==> src/rtl/mmc1_pkg.sv <==
// Shared MMC1 definitions: register select codes, serial-load constants and bus payload types.
package mmc1_pkg;

    localparam int unsigned SHIFT_LEN = 5;
    localparam int unsigned SEL_W     = 2;
    localparam int unsigned CNT_W     = 3;

    localparam logic [SEL_W-1:0]     REG_CTRL      = 2'd0;
    localparam logic [SEL_W-1:0]     REG_CHR0      = 2'd1;
    localparam logic [SEL_W-1:0]     REG_CHR1      = 2'd2;
    localparam logic [SEL_W-1:0]     REG_PRG       = 2'd3;
    localparam logic [SHIFT_LEN-1:0] CTRL_RESET_OR = 5'b01100;

    typedef struct packed {
        logic [SEL_W-1:0]     sel;
        logic [SHIFT_LEN-1:0] data;
    } mmc1_wr_t;

    // One synchronized sample of the cartridge bus
    typedef struct packed {
        logic romsel_n;
        logic rw_n;
        logic a14;
        logic a13;
        logic d7;
        logic d0;
    } mmc1_bus_t;

    typedef enum logic {
        M2_LOW  = 1'b0,
        M2_HIGH = 1'b1
    } m2_state_t;

endpackage

==> src/rtl/mmc1_bus_sync.sv <==
// Parameterized flop chain: synchronizes asynchronous strobes, or delays bus bits by the same depth.
module mmc1_bus_sync #(
    parameter int unsigned STAGES = 2,
    parameter int unsigned WIDTH  = 1
) (
    input  logic             clk,
    input  logic             rst,
    input  logic [WIDTH-1:0] d,
    output logic [WIDTH-1:0] q
);

    logic [STAGES-1:0][WIDTH-1:0] chain;

    always_ff @(posedge clk or posedge rst) begin
        if (rst) begin
            chain <= '0;
        end else begin
            chain <= {chain[STAGES-2:0], d};
        end
    end

    assign q = chain[STAGES-1];

endmodule

==> src/rtl/mmc1_serial_loader.sv <==
// MMC1 CPU-side front end: detects M2 cycle ends on SYS_CLK, runs the 5-write serial load
// and drops the second of back-to-back mapper writes.
module mmc1_serial_loader
    import mmc1_pkg::*;
#(
    parameter int unsigned SYNC_STAGES = 2,
    parameter int unsigned MIN_RATIO   = 4
) (
    input  logic             SYS_CLK,
    input  logic             SYS_RST,
    input  logic             CPU_M2,
    input  logic             nCPU_ROMSEL,
    input  logic             nCPU_RW,
    input  logic             CPU_A14,
    input  logic             CPU_A13,
    input  logic             CPU_D7,
    input  logic             CPU_D0,
    output logic             REG_WE,
    output logic [SEL_W-1:0] REG_SEL,
    output logic [4:0]       REG_DATA,
    output logic             CTRL_RESET,
    output logic             WRITE_IGNORED,
    output logic [CNT_W-1:0] SHIFT_COUNT
);

    localparam int unsigned SHREG_W = SHIFT_LEN - 1;
    localparam int unsigned PH_W    = $clog2(MIN_RATIO + 1);

    logic [2:0] strobe_s;
    logic [3:0] data_s;
    logic       m2_s;
    mmc1_bus_t  bus_s;

    mmc1_bus_sync #(.STAGES(SYNC_STAGES), .WIDTH(3)) u_strobe_sync (
        .clk (SYS_CLK),
        .rst (SYS_RST),
        .d   ({CPU_M2, nCPU_ROMSEL, nCPU_RW}),
        .q   (strobe_s)
    );

    mmc1_bus_sync #(.STAGES(SYNC_STAGES), .WIDTH(4)) u_data_align (
        .clk (SYS_CLK),
        .rst (SYS_RST),
        .d   ({CPU_A14, CPU_A13, CPU_D7, CPU_D0}),
        .q   (data_s)
    );

    assign m2_s  = strobe_s[2];
    assign bus_s = '{romsel_n: strobe_s[1], rw_n: strobe_s[0],
                     a14: data_s[3], a13: data_s[2], d7: data_s[1], d0: data_s[0]};

    m2_state_t          state, state_n;
    mmc1_bus_t          snap, snap_n;
    logic               prev_write, prev_n;
    logic [CNT_W-1:0]   cnt, cnt_n;
    logic [SHREG_W-1:0] shreg, shreg_n;
    mmc1_wr_t           wr_q, wr_n;
    logic               we_n, crst_n, ign_n;
    logic               map_wr_c;

    assign map_wr_c = !snap.romsel_n && !snap.rw_n;

    always_ff @(posedge SYS_CLK or posedge SYS_RST) begin
        if (SYS_RST) begin
            state         <= M2_LOW;
            snap          <= '0;
            prev_write    <= 1'b0;
            cnt           <= '0;
            shreg         <= '0;
            wr_q          <= '0;
            REG_WE        <= 1'b0;
            CTRL_RESET    <= 1'b0;
            WRITE_IGNORED <= 1'b0;
        end else begin
            state         <= state_n;
            snap          <= snap_n;
            prev_write    <= prev_n;
            cnt           <= cnt_n;
            shreg         <= shreg_n;
            wr_q          <= wr_n;
            REG_WE        <= we_n;
            CTRL_RESET    <= crst_n;
            WRITE_IGNORED <= ign_n;
        end
    end

    // Snapshot while M2 is high; evaluate the last high sample once on the falling edge
    always_comb begin
        state_n = state;
        snap_n  = snap;
        prev_n  = prev_write;
        cnt_n   = cnt;
        shreg_n = shreg;
        wr_n    = wr_q;
        we_n    = 1'b0;
        crst_n  = 1'b0;
        ign_n   = 1'b0;

        if (m2_s) begin
            snap_n = bus_s;
        end

        case (state)
            M2_LOW: begin
                if (m2_s) begin
                    state_n = M2_HIGH;
                end
            end
            M2_HIGH: begin
                if (!m2_s) begin
                    state_n = M2_LOW;
                    prev_n  = map_wr_c;
                    if (map_wr_c) begin
                        if (prev_write) begin
                            ign_n = 1'b1;
                        end else if (snap.d7) begin
                            crst_n  = 1'b1;
                            cnt_n   = '0;
                            shreg_n = '0;
                        end else if (cnt == CNT_W'(SHIFT_LEN - 1)) begin
                            we_n      = 1'b1;
                            wr_n.sel  = {snap.a14, snap.a13};
                            wr_n.data = {snap.d0, shreg};
                            cnt_n     = '0;
                            shreg_n   = '0;
                        end else begin
                            shreg_n = {snap.d0, shreg[SHREG_W-1:1]};
                            cnt_n   = cnt + CNT_W'(1);
                        end
                    end
                end
            end
            default: state_n = M2_LOW;
        endcase
    end

    assign REG_SEL     = wr_q.sel;
    assign REG_DATA    = wr_q.data;
    assign SHIFT_COUNT = cnt;

    // Phase-length monitor for the oversampling ratio; it drives nothing but the assertion
    logic [PH_W-1:0] phase_len;
    logic            phase_seen;

    always_ff @(posedge SYS_CLK or posedge SYS_RST) begin
        if (SYS_RST) begin
            phase_len  <= '0;
            phase_seen <= 1'b0;
        end else if (m2_s != (state == M2_HIGH)) begin
            assert (!phase_seen || phase_len >= PH_W'(MIN_RATIO));
            phase_len  <= PH_W'(1);
            phase_seen <= 1'b1;
        end else if (phase_len < PH_W'(MIN_RATIO)) begin
            phase_len <= phase_len + PH_W'(1);
        end
    end

endmodule

==> config.mk <==
export PLATFORM = asap7
export DESIGN_NAME = mmc1_serial_loader
export DESIGN_NICKNAME = d
export VERILOG_FILES = /design/src/rtl/mmc1_pkg.sv /design/src/rtl/mmc1_bus_sync.sv /design/src/rtl/mmc1_serial_loader.sv
export SDC_FILE = /design/constraint.sdc
export NUM_CORES = 1
export LEC_CHECK = 0
export BUFFER_PORTS_ARGS = -buffer_cell BUFx2_ASAP7_75t_R
export CORE_UTILIZATION = 50
export CORNER = TC
export CTS_CLUSTER_SIZE = 25
export DETAILED_ROUTE_END_ITERATION = 8
export PLACE_DENSITY = 0.8
export SLEW_MARGIN = 20
export SYNTH_ARGS = -nofsm -noshare
export SYNTH_HDL_FRONTEND = slang
export SYNTH_HIERARCHICAL = 1
export SYNTH_MINIMUM_KEEP_SIZE = 0
export SYNTH_SLANG_ARGS = --single-unit
==> constraint.sdc <==
# times in ps, capacitances in fF
create_clock -name SYS_CLK -period 240 [get_ports SYS_CLK]
set_input_delay 72 -clock SYS_CLK [delete_from_list [all_inputs] [get_ports SYS_CLK]]
set_output_delay 72 -clock SYS_CLK [all_outputs]
set_load 5 [all_outputs]
==> metrics.txt, run 1 <==
antenna diode count=0; Pre-antenna DRT Iters=3; number of global-route vias before repair=~1300; GR Util M4=0.02927; WS Path Type=reg2out; pwr/cell area=between 10000 and 15000 nW/µm²; worst setup path endpoint=SHIFT_COUNT[0]; Synth async-reset ratio=1.000; crit path from=SHIFT_COUNT[0]; Hold Path Cell Cnt=1; dpl ws=8.701 ps; Fillers=between 200 and 250; count leader, synth=DFFASRHQNx1; largest net degree at the start of global routing=16; routed via count=approximately 1300; #FFs+latches synth=39; CP required=168 ps; RSZ-0062 raised after global routing=yes; Synth Area per Inst=around 0.17 µm²; clock share of power=0.304; Worst Skew=a little over 5 ps; cell internal pwr=0.0002570 W; # DRC=0; Nets=approximately 220; Worst path slowest cell=DFFASRHQNx1; I/O pins=22; clock buffer depth=2; final WL=348 µm; layout cell share with drive strength beyond 1=0.3798; Comb power frac=0.247; routed vias/inst=5.254; PortBufs=21; Routed Antenna Nets=0; fin crit share=0.9890; area leader, netlist=DFFASRHQNx1; count of cell types in the netlist=26; clk slew on worst S/H paths=roughly 36 ps; FF/Latch Area=approximately 15 µm²; CTS Root Cell=BUFx2; Gate Count Post-Synth=137; sequential area share after synthesis=0.6345; global routing's busiest layer=M3; Mapped Area=between 20 and 25 µm²; Worst Reg2Reg Path Length in Cells=6; final setup fails=0; Starting Density=0.5327; GRT Total Usage=0.05995; critical path fanouts, max=2; CP Cell Sequence=INVx2 > BUFx6f; GPL Wtd Cong=0.5125; Die H=8.826 µm; internal reg-to-reg setup slack=6 ps; crit path DAT=165 ps; highest clock rate=between 4000 and 5000 MHz; first-pass GRT wire length=587 µm; Top delay family on crit path=flip-flops; GRT overflow=0; Max VDD drop=between 3000 and 4000 µV; M2 Use GR=0.1111; CP Launch Type=register; most common flop cell mapped by yosys=DFFASRHQNx1; grt M3 use=0.1328; Multi-input gate area=between 5 and 6 µm²; LEAKAGE=between 20 and 25 nW; Clk Latency, worst-skew pair=53 ps; final slew viol count=0; final-report hold violation count=0; Hold WS=13.31 ps; Buffers & Inverters on Critical Path=2; max cap viols=0; Sink Count=39; kind of end point of the critical path=output pin; min-delay worst type=in2reg; post-detail-place hpwl=~260 µm; total CTS buffers=5; site row count=24; Net Switching=0.0001243 W; die area=77.90 µm²; Core Area=43.74 µm²; DR WL/cell=between 1 and 1.5 µm; Area growth syn-to-layout=26.66%; top cells by area, synth=DFFASRHQNx1, INVx3, AND3x1; sequential power share=0.449; Period minus WS final=237.4 ps; Slew Limit Headroom=0.6967; Final TNS setup=0 ps; Ys Warns=34; DRT iter0 DRCs=9; Crit path largest cell delay=74 ps; CTS H-tree lvls=2; worst slew pin tran=97.04 ps; status=complete, no violations; TritonCTS clock tree=built; final worst slack=2.631 ps; synth cell count leaders=DFFASRHQNx1, INVx1, INVx3, AND3x1, BUFx2; die width=about 8.8 µm; r2r endpoint=REG_DATA[4]; share of the synthesized area in the top cell type=0.6345; reg2reg start=u_strobe_sync/q[2]; WP depth=2; Switching Share=0.3260
==> cells by family (layout without fill, tap and decap cells) <==
logic type,after synthesis,after routing,share of synthesized area
AND/OR/NAND/NOR,31,31,0.1289
buffers and inverters,44,79,0.1277
AO/OA/AOI/OAI,19,19,0.09637
flip-flops,39,39,0.6345
XOR/XNOR,1,1,0.006884
other,3,39,0.005632
==> cells in the final DEF (no fill, tap or decap) <==
master | netlist | routed
XOR2x2 | 1 | 1
AND3x1 | 10 | 10
BUFx2 | 8 | 17
OR2x4 | 1 | 1
OA21x2 | 6 | 6
AOI21x1 | 7 | 7
BUFx3 | 0 | 20
NAND2x1 | 7 | 6
INVx1 | 16 | 15
BUFx6f | 1 | 4
NOR2x2 | 1 | 1
AND2x2 | 1 | 1
OAI22x1 | 4 | 4
AND4x2 | 2 | 3
TIEHIx1 | 3 | 39
NAND2x2 | 0 | 1
DFFASRHQNx1 | 39 | 39
NAND3x1 | 1 | 1
AND5x1 | 1 | 1
OR4x1 | 1 | 1
BUFx8 | 0 | 1
BUFx4f | 0 | 1
BUFx10 | 0 | 1
NOR2x1 | 3 | 3
OR3x1 | 1 | 1
OR3x2 | 1 | 1
INVx3 | 16 | 17
INVx2 | 2 | 3
OAI21x1 | 2 | 2
==> through the flow <==
step                      utilization  total power (W)  cells  instance area (µm²)
after detailed placement       0.6223        0.0002467    236                27.22
after global routing           0.6747        0.0003928    256                29.51
after CTS                      0.6583        0.0003743    252                28.80
final                          0.6747        0.0003813    256                29.51
after global placement         0.6223        0.0002441    236                27.22
after floorplan                     -        0.0002327    173                24.87
==> worst min-delay path by stage <==
stage                            from               endpoint
6_report                      CPU_A14  u_data_align/chain[3]
5_1_grt                       CPU_A14  u_data_align/chain[3]
4_1_cts                       CPU_A14  u_data_align/chain[3]
3_5_place_dp    u_data_align/chain[1]      u_data_align/q[1]
3_3_place_gp   u_strobe_sync/chain[0]     u_strobe_sync/q[0]
2_1_floorplan   u_data_align/chain[0]      u_data_align/q[0]
==> sequential cells by signal, indices dropped and copies added, names as in the netlist, 2 cells and up <==
name and flops:
snap 6, REG_DATA 5, shreg 4, u_data_align/chain 4, u_data_align/q 4, SHIFT_COUNT 3, u_strobe_sync/chain 3, u_strobe_sync/q 3
REG_SEL 2
==> per-layer routing <==
metal  vias to the layer above  routed length (µm)
M1                         511                   -
M2                         765                 116
M3                          60                 195
M4                           9                  29
M5                           0                   7
M6                           0                   0
M7                           -                   0
==> power by group through the flow <==
| stage | sequential (W) | combinational (W) | clock [W] |
|---|---|---|---|
| after floorplan | 0.000178 | 0.0000550 | 0 |
| after global placement | 0.000179 | 0.0000653 | 0 |
| after detailed placement | 0.000180 | 0.0000669 | 0 |
| after CTS | 0.000171 | 0.0000856 | 0.000118 |
| after global routing | 0.000172 | 0.0000979 | 0.000123 |
| final | 0.000171 | 0.0000943 | 0.000116 |
==> timing repair <==
item	4_1_cts	5_1_grt
setup buffers	8	4
setup endpoints to repair	6	16
endpoints found under the hold margin	0	0
hold buffers	0	0
resized for setup	4	15
==> final cells by class <==
type | instances | area share
Clock buffer | 7 | 0.02520
Clock inverter | 1 | 0.002470
Inverter | 34 | 0.06769
Multi-Input combinational cell | 51 | 0.1858
Sequential cell | 39 | 0.5010
Tap cell | 48 | 0.04743
Tie cell | 39 | 0.05781
Timing Repair Buffer | 37 | 0.1126
Note: power is estimated with default switching activity, not from simulation.
==> run 2, diff against run 1 <==
--- a/config.mk
+++ b/config.mk
@@ -5,6 +5,7 @@
 export SDC_FILE = /design/constraint.sdc
 export NUM_CORES = 1
 export LEC_CHECK = 0
+export ABC_AREA = 1
 export BUFFER_PORTS_ARGS = -buffer_cell BUFx2_ASAP7_75t_R
 export CORE_UTILIZATION = 50
 export CORNER = TC
==> run 2 against run 1 <==
  * Via count rose by 7.4%
  * Non-clock buffer count rose by 4
  * Count of clock-buffer cells in the layout fell by 1
  * Sequential share of layout area fell by 6.8 points
  * Sequential power rose by 21%
  * Setup slack got worse by 0.32 ps
  * Design area rose by 16%
  * Total power rose by 43%
  * Critical path type unchanged
  * Register-to-register slack improved by 4 ps
  * Flip-flop and latch count did not move
==> metrics.txt, run 2 <==
Slew Limit Headroom=0.7518; Top delay family on crit path=flip-flops; max cap viols=0; Pre-antenna DRT Iters=3; Die H=9.396 µm; Switching Share=0.3995; status=complete, no violations; #FFs+latches synth=39; critical path fanouts, max=3; Worst Skew=6.194 ps; final slew viol count=0; DR WL/cell=between 1 and 1.5 µm; Mapped Area=27.35 µm²; Crit path largest cell delay=approximately 73 ps; most frequent cells in the layout=DFFASRHQNx1, TIEHIx1, BUFx3; Net Switching=0.0002175 W; share of the synthesized area in the top cell type=0.5405; CP Launch Type=register; Nets=249; min-delay worst type=in2reg; GRT overflow=0; site row count=27; worst slew pin tran=79.42 ps; sequential power share=0.380; Buffers & Inverters on Critical Path=2; top cells by area, synth=DFFASRHQNx1, NOR2x1, NAND3x2; M4 wire len=31 µm; count leader, synth=DFFASRHQNx1; number of global-route vias before repair=approximately 1400; Starting Density=0.5109; DRT iter0 DRCs=8; total CTS buffers=5; most common flop cell mapped by yosys=DFFASRHQNx1; fin crit share=0.9904; Final TNS setup=0 ps; clock share of power=0.200; die width=9.396 µm; TritonCTS clock tree=built; clk slew on worst S/H paths=39 ps; LEAKAGE=roughly 23 nW; Ys Warns=34; max reg flops=6; # DRC=0; routed vias/inst=4.895; crit path DAT=166 ps; Worst path slowest cell=DFFASRHQNx1; GRT Total Usage=0.05321; Sink Count=39; first-pass GRT wire length=595 µm; Overall Power=around 0.00054 W; die area=88.28 µm²; layout cell share with drive strength beyond 1=0.4025; dpl ws=around 16 ps; WS Path Type=reg2out; area leader, netlist=DFFASRHQNx1; clock buffer depth=2; largest net degree at the start of global routing=26; Synth async-reset ratio=1.000; Final Non-Filler Cells=295; highest clock rate=4207 MHz; Area growth syn-to-layout=24.89%; GPL Wtd Cong=~0.52; post-route cell area=between 30 and 40 µm²; wire length on M3=180 µm; antenna diode count=0; Routed Antenna Nets=0; Placed Area=31.83 µm²; wl on M2=around 120 µm; Comb power frac=0.420; Placed Cells=275; I/O pins=22; count of cell types in the netlist=24; Clk Latency, worst-skew pair=about 55 ps; Core Area=53.54 µm²; CP Cell Sequence=INVx2 > BUFx6f; CP required=~170 ps; pwr/cell area=15940 nW/µm²; sequential area share after synthesis=0.5405; kind of end point of the critical path=output pin; Gate Count Post-Synth=166; Synth Area per Inst=0.1648 µm²; RSZ-0062 raised after global routing=yes; final setup fails=0; PortBufs=21; CTS Root Cell=BUFx2; synth cell count leaders=DFFASRHQNx1, INVx1, NOR2x1, INVx3, NAND2x2; Max VDD drop=~4000 µV; cell internal pwr=0.0003269 W; CTS H-tree lvls=2; routed via count=between 1000 and 1500; post-detail-place hpwl=247 µm; final WL=344 µm; final worst slack=2.307 ps; Period minus WS final=237.7 ps; Largest Register=snap; final-report hold violation count=0
-- run 2: cell count changes after synthesis, moves of 4 or more --
cell | before | now
NOR2x1 | 3 | 18
AND3x1 | 10 | 1
NAND2x2 | 0 | 9
INVx1 | 16 | 24
AO21x1 | 0 | 7
OAI21x1 | 2 | 8
NAND2x1 | 7 | 2
NAND3x2 | 0 | 5
OA21x2 | 6 | 1
OAI22x1 | 4 | 0
OR3x1 | 1 | 5
-- run 2: worst reg2reg max path, stage by stage, from the launching register on --
cell and delay, ps:
DFFASRHQNx1 73, BUFx3 31, NAND2x2 21, NOR3x2 20, BUFx3 39, NAND3x1 35, NAND2x2 10
-- run 2: through the flow --
step	hold WS (ps)	utilization
floorplan	51.39	-
global placement	51.64	0.5945
detailed placement	52.02	0.5945
CTS	8.146	0.6193
global route	4.412	0.6381
finish	9.376	0.6381
-- run 2: kinds of logic (layout without fill, tap and decap cells) --
logic type      Yosys count  count (layout)  share of synthesized area
other cells               3              39                   0.004797
simple gates             49              49                     0.2409
buf+inv                  53              92                     0.1279
flops                    39              39                     0.5405
compound gates           22              22                    0.08582
-- run 2: metal layers --
layer,share of wire,track usage,up-vias
M3,0.52,0.1126,58
M4,0.090,0.03074,13
M5,0.026,0.01996,0
M1,-,-,582
M6,0,0,0
M7,0,0,-
M2,0.35,0.09700,791
-- run 2: final timing paths --
path	start	endpoint	slack (ps)	cells past startpoint
max	SHIFT_COUNT[0]	SHIFT_COUNT[0]	2	2
min	CPU_D7	u_data_align/chain[1]	9	1
max reg2reg	SHIFT_COUNT[0]	REG_DATA[3]	10	6
min reg2reg	u_data_align/chain[0]	u_data_align/q[0]	48	1
max in group asynchronous	SYS_RST	CTRL_RESET	158	3
min in group asynchronous	SYS_RST	u_strobe_sync/chain[1]	15	2
-- run 2: power by group through the flow --
| stage | logic (W) | registers [W] | clock network [W] |
|---|---|---|---|
| floorplan | 0.000144 | 0.000218 | 0 |
| finish | 0.000229 | 0.000207 | 0.000109 |
| global route | 0.000238 | 0.000208 | 0.000116 |
| global placement | 0.000175 | 0.000216 | 0 |
| detailed placement | 0.000177 | 0.000217 | 0 |
| CTS | 0.000209 | 0.000204 | 0.000110 |
-- run 2: cell type report --
type	instances	area [µm²]
clock buffers	6	0.5686
clock inverters	2	0.1750
fillers	258	19.38
inverters	43	2.668
multi-input cells	71	8.938
flip-flops and latches	39	14.78
well taps	54	1.575
tie cells	39	1.706
repair buffers	41	3.747
-- run 2: repair_timing --
| action | CTS | global route |
|---|---|---|
| endpoints found under the hold margin | 0 | 0 |
| setup endpoints to repair | 4 | 10 |
| resized for setup | 8 | 20 |
| hold buffers | 0 | 0 |
| setup buffers | 5 | 8 |
==> run 3, diff against run 2 <==
--- a/config.mk
+++ b/config.mk
@@ -6,12 +6,12 @@
 export NUM_CORES = 1
 export LEC_CHECK = 0
 export ABC_AREA = 1
-export BUFFER_PORTS_ARGS = -buffer_cell BUFx2_ASAP7_75t_R
-export CORE_UTILIZATION = 50
+export BUFFER_PORTS_ARGS = -buffer_cell BUFx4_ASAP7_75t_R
+export CORE_UTILIZATION = 53
 export CORNER = TC
 export CTS_CLUSTER_SIZE = 25
 export DETAILED_ROUTE_END_ITERATION = 8
-export PLACE_DENSITY = 0.8
+export PLACE_DENSITY = 0.83
 export SLEW_MARGIN = 20
 export SYNTH_ARGS = -nofsm -noshare
 export SYNTH_HDL_FRONTEND = slang
==> run 3 against run 2 <==
  * Critical path depth stayed put
  * Maximum frequency is 0.56% higher
  * Final cell count is 1.4% lower
  * Clock power is 15% lower
  * Combinational power hardly changed
  * Largest cell class unchanged
==> metrics.txt, run 3 (synthesized netlist as in run 2, its figures left out) <==
status=complete, no violations; internal reg-to-reg setup slack=10 ps; routed vias/inst=4.952; GRT Total Usage=0.05576; kind of end point of the critical path=output pin; TritonCTS clock tree=built; highest clock rate=4231 MHz; layout cell share with drive strength beyond 1=0.3766; number of global-route vias before repair=roughly 1400; worst setup path endpoint=SHIFT_COUNT[1]; Nets=247; Net Switching=0.0002145 W; Pre-antenna DRT Iters=2; CP required=168 ps; largest net degree at the start of global routing=26; critical path fanouts, max=3; antenna diode count=0; # DRC=0; Post-CTS Hold Fix Bufs=0; CP Launch Type=register; sequential power share=0.393; Largest Register=snap; die area=84.33 µm²; Comb power frac=0.431; site row count=26; Switching Share=0.4093; final core utilization=0.6830; max reg flops=6; total CTS buffers=5; DR WL/cell=around 1.2 µm; CTS Root Cell=BUFx2; fin crit share=0.9849; Core Area=50.04 µm²; worst slew pin tran=77.62 ps; clk slew on worst S/H paths=roughly 38 ps; r2r endpoint=REG_DATA[3]; most frequent cells in the layout=DFFASRHQNx1, TIEHIx1, INVx1; final setup fails=0; routed via count=1441; cell internal pwr=0.0003096 W; crit path DAT=164 ps; first-pass GRT wire length=607 µm; Sink Count=39; final WL=341 µm; WS Path Type=reg2out; LEAKAGE=23.22 nW; GRT overflow=0; final-report hold violation count=0; Routed Antenna Nets=0; Clk Latency, worst-skew pair=54 ps; post-route cell area=34.18 µm²; Die H=between 9 and 10 µm; I/O pins=22; PortBufs=21; clock buffer depth=2; Worst Reg2Reg Path Length in Cells=6; Placed Area=32.44 µm²; Area growth syn-to-layout=24.95%; Placed Cells=273; reg2reg start=SHIFT_COUNT[1]; CTS H-tree lvls=2; Slew Limit Headroom=0.7574; pwr/cell area=15340 nW/µm²; Starting Density=0.5466; clock share of power=0.176; RSZ-0062 raised after global routing=yes; crit path from=SHIFT_COUNT[1]; Period minus WS final=236.4 ps; min-delay worst type=in2reg; DRT iter0 DRCs=12; die width=9.183 µm; post-detail-place hpwl=265.6 µm; max cap viols=0; Worst Skew=5.722 ps; GPL Wtd Cong=0.5037; final slew viol count=0; Max VDD drop=3313 µV; Final Non-Filler Cells=291
==> run 3: changes by cell type in the layout (fill, tap and decap cells not counted) <==
cell / delta
INVx2: -5
BUFx2: -11
BUFx6f: +2
BUFx3: -6
INVx4: -1
BUFx4: +13
INVx1: +5
INVx3: +2
BUFx10: -1
==> run 3: how the worst min path moves through the flow <==
stage	cells after the start	to	startpoint
final	1	u_data_align/chain[0]	CPU_D0
after global placement	1	u_strobe_sync/q[2]	u_strobe_sync/chain[2]
after floorplan	1	u_data_align/q[0]	u_data_align/chain[0]
after detailed placement	1	u_strobe_sync/q[2]	u_strobe_sync/chain[2]
after global routing	1	u_strobe_sync/chain[2]	CPU_M2
after CTS	1	u_data_align/chain[0]	CPU_D0
==> run 3: metrics by stage <==
stage	total power [W]	hold slack [ps]	setup slack, ps	setup TNS [ps]
3_5_place_dp	0.0004046	51.73	13.90	0
2_1_floorplan	0.0003621	51.39	1.380	0
3_3_place_gp	0.0004015	51.66	18.64	0
4_1_cts	0.0005220	16.59	-9.245	-9.245
6_report	0.0005241	18.79	3.626	0
5_1_grt	0.0005445	11.76	-6.838	-14.72
==> run 3: what timing repair did <==
item / CTS / global route
hold endpoints to repair: 0 / 0
resized for setup: 8 / 7
setup buffers: 7 / 4
pin swaps: 0 / 0
endpoints found under the setup margin: 5 / 10
==> run 3: power groups by stage <==
| stage | clock network [W] | logic [W] | registers (W) |
|---|---|---|---|
| floorplan | 0 | 0.000144 | 0.000218 |
| global placement | 0 | 0.000185 | 0.000216 |
| detailed placement | 0 | 0.000187 | 0.000217 |
| CTS | 0.0000946 | 0.000223 | 0.000204 |
| global route | 0.000101 | 0.000236 | 0.000208 |
| finish | 0.0000923 | 0.000226 | 0.000206 |
==> run 3: critical path, stage by stage, from the launching register on <==
cell	delay, ps
DFFASRHQNx1	77
INVx2	14
BUFx6f	20
==> run 3: layer usage <==
metal  vias up  wire (µm)  GRT usage
M1         579          -          -
M2         801        118     0.1171
M3          51        187     0.1107
M4          10         28    0.02538
M5           0          7    0.01952
M6           0          0          0
M7           -          0          0
==> run 3: area by class of cell <==
type / count / area [µm²]
Clock buffer: 5 / 0.3645
Clock inverter: 3 / 0.2333
Fill cell: 260 / 15.86
Inverter: 43 / 2.595
Multi-Input combinational cell: 71 / 8.938
Sequential cell: 39 / 14.78
Tap cell: 52 / 1.516
Tie cell: 39 / 1.706
Timing Repair Buffer: 39 / 4.039
